`config.mk`:
```
export PLATFORM = asap7
export DESIGN_NAME = mips_gpio_port
export DESIGN_NICKNAME = d
export VERILOG_FILES = /design/src/rtl/mips_gpio_port.sv
export SDC_FILE = /design/constraint.sdc
export NUM_CORES = 1
export LEC_CHECK = 0
export BUFFER_PORTS_ARGS = -buffer_cell BUFx2_ASAP7_75t_R
export CORE_MARGIN = 1
export CORE_UTILIZATION = 25
export CORNER = BC
export DETAILED_ROUTE_END_ITERATION = 8
export GPL_ROUTABILITY_DRIVEN = 0
export SKIP_LAST_GASP = 1
export SLEW_MARGIN = 5
export SYNTH_ARGS = -nofsm -noshare
export SYNTH_HDL_FRONTEND = slang
export SYNTH_SLANG_ARGS = --single-unit
```
`constraint.sdc`:
```
# times in ps, capacitances in fF
create_clock -name clk -period 350 [get_ports clk]
set_clock_uncertainty 20 [all_clocks]
set_input_delay 0 -clock clk [delete_from_list [all_inputs] [get_ports clk]]
set_output_delay 0 -clock clk [all_outputs]
set_load 10 [all_outputs]
```
`src/rtl/mips_gpio_port.sv`:
```
// Memory-mapped GPIO for the MIPS data bus: synchronised, debounced switch input,
// CPU-written LED output, and a sticky change flag with optional level interrupt.
module mips_gpio_port #(
    parameter int SW_W            = 9,
    parameter int LED_W           = 10,
    parameter int DEBOUNCE_CYCLES = 4
) (
    input  logic             clk,
    input  logic             rst,
    input  logic [SW_W-1:0]  sw_in,
    output logic [LED_W-1:0] ledr,
    input  logic [1:0]       addr,
    input  logic             we,
    input  logic             re,
    input  logic [31:0]      wdata,
    output logic [31:0]      rdata,
    output logic             irq
);

    localparam int CNT_W = 21;
    localparam logic [CNT_W-1:0] CNT_LAST = CNT_W'(DEBOUNCE_CYCLES - 1);

    localparam logic [1:0] A_SW     = 2'd0;
    localparam logic [1:0] A_LED    = 2'd1;
    localparam logic [1:0] A_STATUS = 2'd2;
    localparam logic [1:0] A_CTRL   = 2'd3;

    logic [SW_W-1:0]  sync1;
    logic [SW_W-1:0]  sync2;
    logic [SW_W-1:0]  candidate;
    logic [CNT_W-1:0] count;
    logic [SW_W-1:0]  sw_stable;
    logic             changed;
    logic             irq_en;

    logic             accept;
    logic             clr_changed;
    logic [31:0]      rd_mux;

    // Only the low LED_W bits of a bus write are ever stored.
    logic unused_wdata;
    assign unused_wdata = ^wdata[31:LED_W];

    // Stage boundary: candidate has been stable for the full window and differs from sw_stable.
    assign accept      = (sync2 == candidate) && !(count < CNT_LAST) && (candidate != sw_stable);
    assign clr_changed = we && (addr == A_STATUS) && wdata[0];

    always_comb begin
        rd_mux = 32'd0;
        case (addr)
            A_SW:     rd_mux = 32'(sw_stable);
            A_LED:    rd_mux = 32'(ledr);
            A_STATUS: rd_mux = {31'd0, changed};
            A_CTRL:   rd_mux = {31'd0, irq_en};
            default:  rd_mux = 32'd0;
        endcase
    end

    always_ff @(posedge clk) begin
        if (rst) begin
            sync1     <= '0;
            sync2     <= '0;
            candidate <= '0;
            count     <= '0;
            sw_stable <= '0;
            changed   <= 1'b0;
            irq_en    <= 1'b0;
            ledr      <= '0;
            rdata     <= 32'd0;
            irq       <= 1'b0;
        end else begin
            // Stage boundary: two-flop synchroniser.
            sync1 <= sw_in;
            sync2 <= sync1;

            // Stage boundary: whole-vector debounce.
            if (sync2 != candidate) begin
                candidate <= sync2;
                count     <= '0;
            end else if (count < CNT_LAST) begin
                count <= count + 1'b1;
            end else if (accept) begin
                sw_stable <= candidate;
            end

            // A new change accepted on the same edge as a clear keeps the flag set.
            if (accept)
                changed <= 1'b1;
            else if (clr_changed)
                changed <= 1'b0;

            if (we && (addr == A_LED))
                ledr <= wdata[LED_W-1:0];
            if (we && (addr == A_CTRL))
                irq_en <= wdata[0];

            // Stage boundary: registered bus read and interrupt.
            if (re)
                rdata <= rd_mux;
            irq <= changed & irq_en;
        end
    end

endmodule

```
Word-level counts from Yosys, hierarchy flattened
Cells that the tools add are included.
{"block": "totals", "reg_bits": 102, "in_bits": 47, "out_inout_bits": 43, "elab_cells": 35}
{"block": "op_classes", "add_sub_neg": 1, "n_lt_le_gt_ge": 1, "eq_ne": 6, "n_mux": 3, "bitwise": 3, "n_reduce_logical": 11}
{"operator": "one-hot mux 32 bit (4 select lines)", "count": 1}
{"operator": "adder 21 x 1 -> 21 bit, second input constant", "count": 1}
{"operator": "less-than comparator 21 x 2 -> 1 bit, second input constant", "count": 1}
{"operator": "!= test 9 bit", "count": 2}
{"operator": "== test 9 bit", "count": 1}
{"operator": "logical AND 1 bit", "count": 6}
{"operator": "== test 2 bit, second input constant", "count": 2}
{"operator": "AND reduction 3 bit", "count": 1}
{"operator": "== test 2 x 1 -> 1 bit, second input constant", "count": 1}
{"operator": "logical NOT 2 bit", "count": 1}
{"operator": "2-to-1 mux 1 bit", "count": 2}
{"operator": "NOT 1 bit", "count": 2}
{"operator": "nonzero test 2 bit", "count": 1}
{"operator": "OR reduction 2 bit", "count": 1}
{"operator": "bitwise AND 1 bit", "count": 1}
{"operator": "logical NOT 1 bit", "count": 1}

Logic depth before layout (Yosys ltp)
Gate-level depths: netlist of run 1.
{"block": "depth", "word_depth": 5, "mapped_depth": 6, "ltp_nobuf": 5}

Worst setup path after synthesis of run 1
Ideal clock, no wire load.
{"block": "synth_path", "path_kind": "reg2reg", "start": "register candidate[8]", "end": "register sw_stable[5]", "setup_ps": 14.0, "t_arrival_ps": 175.6, "t_required_ps": 316.0, "path_slack_ps": 140.4, "stages_incl_launch_ff": 7, "n_path_buf": 1, "period_less_slack_ps": 209.6, "cell_sequence": "DFFHQNx1 > XOR2x2 > OR4x1 > OR4x1 > BUFx3 > OR3x1 > AOI21x1"}
{"block": "synth_between", "elab_chain_len": 4, "elab_cells_between_ends": 7, "cone_classes": "eq/ne: 3; bitwise: 1; reduce/logical: 3"}
{"item": "start: declaration", "line_no": "30", "rtl": "logic [SW_W-1:0] candidate;"}
{"item": "start signal: assignment", "line_no": "78", "rtl": "candidate <= sync2;"}
{"item": "== test 9 bit", "line_no": "45", "rtl": "assign accept = (sync2 == candidate) && !(count < CNT_LAST) && (candidate != sw_stable);"}
{"item": "logical AND 1 bit (2 in a row)", "line_no": "45"}
{"item": "AND reduction 3 bit (no line) *"}
{"item": "end signal: assignment", "line_no": "83", "rtl": "sw_stable <= candidate;"}
{"item": "end: declaration", "line_no": "32", "rtl": "logic [SW_W-1:0] sw_stable;"}
Every way passes the cells marked *; elsewhere a longest branch is shown, timed or not.
A chain may end at the register's enable or synchronous reset.

Worst setup path after layout of run 1
{"block": "layout_path", "start": "register candidate[8]", "end": "register count[1]"}
{"block": "layout_between", "elab_chain_len": 2}
{"item": "!= test 9 bit", "line_no": "77", "rtl": "if (sync2 != candidate) begin"}
{"item": "OR reduction 2 bit (no line)"}
{"item": "end signal: assignment", "line_no": "81", "rtl": "count <= count + 1'b1;"}
{"item": "end: declaration", "line_no": "31", "rtl": "logic [CNT_W-1:0] count;"}
No other way between the ends.

==> results of run 1 <==
state kept, by name (all words and copies together), names as in the netlist:
register,flops
candidate,9
changed,1
count,21
irq,1
irq_en,1
ledr,10
rdata,10
sw_stable,9
sync1,9
sync2,9
Yosys cell counts (2+ instances only):
cell type,instances
BUFx2,33
OA21x2,19
NAND2x1,21
AND4x1,9
OR3x1,6
XNOR2x2,10
AOI221x1,8
BUFx3,4
AOI21x1,3
OR4x1,2
XOR2x2,9
AND3x1,2
NOR2x1,49
AND2x2,10
OA211x2,21
INVx1,38
OR2x2,2
DFFHQNx1,80
tightest hold or removal path, cell delays in order:
cell and delay (ps):
BUFx2 10, BUFx2 12, BUFx2 12, BUFx2 12, OA211x2 21, BUFx2 13
report_power, final:
group          internal, W  switching (W)
sequential        0.000354     0.00000620
clock             0.000134       0.000113
combinational    0.0000545      0.0000741
total             0.000542       0.000194
cell usage in the layout, fill, tap and decap left out, types with 10 or more instances in the layout:
master / instances
OA211x2: 21
INVx1: 38
BUFx2: 157
NOR2x1: 49
OA21x2: 19
DFFHQNx1: 80
NAND2x1: 21
XNOR2x2: 10
TIELOx1: 22
AND2x2: 10
cells by family after synthesis:
| kind of cell | after synthesis | synth area share |
|---|---|---|
| buf+inv | 75 | 0.09513 |
| compound gates | 52 | 0.1397 |
| xor+xnor | 19 | 0.06562 |
| flops | 80 | 0.5024 |
| simple gates | 102 | 0.1962 |
| other cells | 1 | 0.0009419 |
final cells by class:
cell class                      instances  area (µm²)  area share
Clock buffer                           13       1.823     0.02990
Clock inverter                          1     0.07290    0.001196
Inverter                               38       1.662     0.02727
Multi-Input combinational cell        173       18.65      0.3060
Sequential cell                        80       23.33      0.3828
Tap cell                              100       2.916     0.04785
Tie cell                               22      0.9623     0.01579
Timing Repair Buffer                  158       11.53      0.1892
per-layer routing:
metal	track usage	vias to the layer above
M1	-	1317
M2	0.08257	1586
M3	0.08887	133
M4	0.01401	56
M5	0.02293	0
M6	0	0
M7	0	-
final timing paths:
path                              startpoint  endpoint  slack (ps)  cells after the start
worst max-delay path            candidate[8]  count[1]          72                      5
worst min-delay path                wdata[9]   ledr[9]         0.9                      6
worst max register to register  candidate[8]  count[1]          72                      5
worst min register to register      sync1[5]  sync2[5]          11                      1
timing repair:
action / CTS / global route
setup buffers: 0 / 0
hold buffers: 102 / 10
endpoints found under the hold margin: 59 / 8
endpoints found under the setup margin: 0 / 0
through the flow:
step	area, µm²	util	power, W
5_1_grt	60.94	0.3331	0.0007527
4_1_cts	60.22	0.3291	0.0007364
3_5_place_dp	50.88	0.2781	0.0004738
2_1_floorplan	47.36	-	0.0004648
3_3_place_gp	50.88	0.2781	0.0004731
6_report	60.94	0.3331	0.0007355
==> impl_metrics.json, run 1 <==
{
  "finalWorstSetupSlack_ps": 72.46,
  "cts-root-buf": "BUFx4",
  "cpMostUsedCell": "OR4x1",
  "synth.top_cell.area_share": 0.5024,
  "cts_tree": "built",
  "p_leak_nw": 35.07,
  "hp-class": "in2reg",
  "syn2layout_area_growth_pct": 31.24,
  "ant_nets": 0,
  "status": "finished clean",
  "fmax_ghz": 3.603,
  "drt_iter0_drc": 32,
  "seq_area_frac_synth": 0.5024,
  "top_layer_used": "M5",
  "die_height_um": 15.63,
  "cts_sinks": 80,
  "io-pin-count": 90,
  "synth-async-reset-ratio": 0,
  "drv_slew": 0,
  "setup-tns-final_ps": 0,
  "worst-path-buf-inv": 0,
  "synth.distinct_cells": 21,
  "cts_resized": 0,
  "antenna-diode-count": 0,
  "ys_ff_latch": 80,
  "m2Wirelength_um": 305,
  "dp.cells": 459,
  "slowest_delay_ps": 60,
  "period_needed_ps": 277.5,
  "critPathMaxFanout": 21,
  "pre_cts_slack_ps": 81.92,
  "clkLatencyLatePin_ps": 47,
  "core_area_um2": 183.0,
  "grt_pass1_wl_um": 1353,
  "critical_path_required_ps": 363,
  "final_cells": 585,
  "rows": 50,
  "cts_buffer_depth": 2,
  "tightest_slew_ps": 144.8,
  "dieArea_um2": 244.2,
  "synth_area_um2": 46.44,
  "layout-drive-gt1-share": 0.5031,
  "drv_cap": 0,
  "clk_pin_slew_ps": 18,
  "p_per_area_nw_per_um2": 12070,
  "drc": 0,
  "crit_path_cell_trace": "XOR2x2 -> OR4x1 -> OR4x1 -> OR2x2 -> AOI21x1",
  "drt-wirelength-per-cell_um": 1.403,
  "vdd_ir_drop_max_mv": 3.305,
  "crit_family": "simple AND/OR/NAND/NOR gates",
  "worstPathArrival_ps": 291,
  "drt-total-wl_um": 821,
  "crit_type": "reg2reg",
  "die_x_um": 15.63,
  "htree_levels": 3,
  "holdWs_ps": 0.8748,
  "grt_use_total": 0.04269,
  "setup-violations-final": 0,
  "m4_length_um": 50,
  "period_share": 0.7930,
  "final_hold_viol_count": 0,
  "place_hpwl_um": 529.8,
  "fillCellCount": 760,
  "grt_max_degree": 31,
  "start_util": 0.2538,
  "yosys.area.top_type": "DFFHQNx1",
  "vias_per_cell": 5.285,
  "cts_buffers": 9,
  "portBuffers": 45,
  "wl_m3_um": 417,
  "dr.pass1.iters": 2,
  "nets": 529,
  "cp_slowest_cell": "OR4x1",
  "syn_avg_cell_area_um2": 0.1411,
  "rsz0062_at_grt": "false",
  "slew-limit-headroom": 0.5475,
  "cp-end-kind": "flip-flop",
  "synth_area_leaders": "DFFHQNx1, NOR2x1, OA211x2, BUFx2, OA21x2",
  "grt_pass1_vias": 3068,
  "vias": 3092,
  "synthFlopType": "DFFHQNx1",
  "cp-start-kind": "flip-flop",
  "synth_warnings": 1,
  "grt_overflow": 0,
  "syn_inst": 329
}
(Power assumes the default switching activity.)
==> run 2, diff against run 1 <==
--- a/config.mk
+++ b/config.mk
@@ -5,6 +5,7 @@
 export SDC_FILE = /design/constraint.sdc
 export NUM_CORES = 1
 export LEC_CHECK = 0
+export ABC_AREA = 1
 export BUFFER_PORTS_ARGS = -buffer_cell BUFx2_ASAP7_75t_R
 export CORE_MARGIN = 1
 export CORE_UTILIZATION = 25
==> constraint.sdc (replaced) <==
# times in ps, capacitances in fF
create_clock -name clk -period 225 [get_ports clk]
set_clock_uncertainty 20 [all_clocks]
set_input_delay 0 -clock clk [delete_from_list [all_inputs] [get_ports clk]]
set_output_delay 0 -clock clk [all_outputs]
set_load 10 [all_outputs]
==> run 2 against run 1 <==
Against the previous run: register-to-register slack worse by 49 ps; sequential share of layout area shrank 3.1 points; non-clock buffer count up 14; highest routed layer unchanged; total power is 52% higher; core utilization is 0.22 points higher; largest power group unchanged; sequential power is 55% higher; global-route usage fell by 0.10 points; combinational power up 66%.
==> impl_metrics.json, run 2 <==
{
  "regArea_um2": 23.33,
  "syn_avg_cell_area_um2": 0.1409,
  "start_util": 0.2520,
  "final_cells": 633,
  "endpoint": "count[1]",
  "synth.top_cell.area_share": 0.4678,
  "largest-register": "count",
  "top_regs": "count (21), ledr (10), rdata (10)",
  "pre_cts_slack_ps": 24.37,
  "yosys-top-cells-count": "DFFHQNx1, INVx1, NOR2x1, BUFx2, NAND2x1",
  "crit_family": "flip-flops",
  "m4_usage": 0.01860,
  "drt-total-wl_um": 852,
  "grt_pass1_vias": 3216,
  "r2r_cells": 8,
  "cp.depth": 8,
  "vdd_ir_drop_max_mv": 4.308,
  "dieArea_um2": 259.9,
  "multi_input_area_um2": 21.68,
  "fillCellCount": 899,
  "final_hold_viol_count": 0,
  "core_area_um2": 197.9,
  "setup.worst_path.start": "candidate[4]",
  "use_m2": 0.08811,
  "critical_path_required_ps": 242,
  "layout-drive-gt1-share": 0.4707,
  "die_x_um": 16.12,
  "clkLatencyLatePin_ps": 50,
  "cts_tree": "built",
  "hp-class": "in2reg",
  "grt_pass1_wl_um": 1397,
  "crit_type": "reg2reg",
  "antenna-diode-count": 0,
  "io-pin-count": 90,
  "grt_use_total": 0.04169,
  "grt_max_degree": 28,
  "p_total_w": 0.001117,
  "syn2layout_area_growth_pct": 33.04,
  "critPathMaxFanout": 20,
  "rr_startpoint": "candidate[4]",
  "setup-tns-final_ps": 0,
  "seq_area_frac_synth": 0.4678,
  "tightest_slew_ps": 116.4,
  "final_common_cell": "BUFx2",
  "cts-root-buf": "BUFx4",
  "ff2ff_setup_slack_ps": 24,
  "slew-limit-headroom": 0.6362,
  "synth.distinct_cells": 31,
  "worstPathArrival_ps": 219,
  "nets": 571,
  "drv_cap": 0,
  "cts_buffer_depth": 2,
  "p_per_area_nw_per_um2": 16840,
  "ant_nets": 0,
  "status": "finished clean",
  "dr.pass1.iters": 4,
  "dp.cells": 494,
  "synth_warnings": 1,
  "place_hpwl_um": 593.7,
  "die_height_um": 16.12,
  "largest_reg_flops": 21,
  "cts_setup_buffers": 0,
  "setup-violations-final": 0,
  "fmax_ghz": 4.965,
  "synth_area_leaders": "DFFHQNx1, NOR2x1, BUFx2, XNOR2x1, INVx1",
  "drc": 0,
  "final_cell_mix": "BUFx2, DFFHQNx1, INVx1",
  "cts_sinks": 80,
  "grt_overflow": 0,
  "worst-path-buf-inv": 2,
  "vias": 3226,
  "htree_levels": 3,
  "ys_ff_latch": 80,
  "rows": 52,
  "use_m3": 0.08128,
  "synth_area_um2": 49.86,
  "crit_path_cell_trace": "XNOR2x1 -> NAND2x1 -> NOR2x2 -> INVx2 -> NOR2x2 -> NAND2x1 -> BUFx6f -> AOI21x1",
  "period_needed_ps": 201.4,
  "clk_pin_slew_ps": 21,
  "drt-wirelength-per-cell_um": 1.346,
  "final_util": 0.3352,
  "yosys.area.top_type": "DFFHQNx1",
  "drv_slew": 0,
  "drt_iter0_drc": 34,
  "finalWorstSetupSlack_ps": 23.60,
  "cp-start-kind": "flip-flop",
  "synthFlopType": "DFFHQNx1",
  "worstReg2RegEnd": "count[1]",
  "cts_buffers": 9,
  "cp_slowest_cell": "DFFHQNx1",
  "p_leak_nw": 38.09,
  "slowest_delay_ps": 52,
  "syn_inst": 354,
  "vias_per_cell": 5.096,
  "period_share": 0.8951,
  "cp-end-kind": "flip-flop",
  "rsz0062_at_grt": "false",
  "synth-async-reset-ratio": 0,
  "portBuffers": 45,
  "grt-busiest-layer": "M2",
  "yosysMostFrequentCell": "DFFHQNx1"
}
[run 2: cell types whose count changed after synthesis, sizes merged, moves of 4 or more]
cell,before,now
AND3,2,8
AND4,10,2
AOI221,8,0
OA211,21,12
AOI21,3,10
XOR2,9,5
OAI21,1,9
AO22,0,9
NAND3,0,13
OR3,6,1
INV,38,48
[run 2: report_power, final]
part | internal [W] | switching [W] | total, W
Combinational | 0.0000858 | 0.000128 | 0.000214
Clock | 0.000123 | 0.000222 | 0.000345
Sequential | 0.000548 | 0.0000106 | 0.000559
Total | 0.000757 | 0.000360 | 0.00112
[run 2: cell type report]
type	count	share of cell area
Sequential cell	80	0.3516
Multi-Input combinational cell	191	0.3268
Timing Repair Buffer	172	0.1908
Tap cell	104	0.04571
Inverter	48	0.03297
Clock inverter	7	0.02374
Tie cell	22	0.01451
Clock buffer	9	0.01385
[run 2: worst min path at each step]
stage	cells after the start	slack, ps	startpoint	to
after global routing	6	0.5	wdata[0]	ledr[0]
after detailed placement	2	-6	sw_in[7]	sync1[7]
after CTS	5	-15	wdata[5]	ledr[5]
after global placement	2	-6	sw_in[6]	sync1[6]
after floorplan	1	-18	sw_in[0]	sync1[0]
final	6	2	wdata[0]	ledr[0]
[run 2: tightest hold or removal path, stage by stage]
cell and delay [ps]:
BUFx2 10, BUFx2 12, BUFx2 12, BUFx2 14, OA211x2 21, BUFx2 13
[run 2: metrics by stage]
stage                     instance area, µm²  hold WS (ps)
after CTS                              64.95        -15.37
after floorplan                        50.78        -17.85
final                                  66.34         2.149
after global placement                 54.88        -6.157
after detailed placement               54.88        -6.186
after global routing                   66.34        0.4682
[run 2: routing by layer]
metal,part of all wire,wire [µm]
M2,0.40,345
M3,0.47,404
M4,0.082,70
M5,0.036,31
M6,0,0
M7,0,0
[run 2: kinds of logic after synthesis]
logic type             synth area share
AND/OR/NAND/NOR                  0.2354
buffers and inverters           0.09649
flip-flops                       0.4678
AO/OA/AOI/OAI                    0.1368
XOR/XNOR                        0.06257
other                         0.0008772
[run 2: repair_timing]
action                                 in CTS  in global routing
hold buffers                              104                 19
resized for setup                           0                  0
endpoints found under the hold margin      79                 10
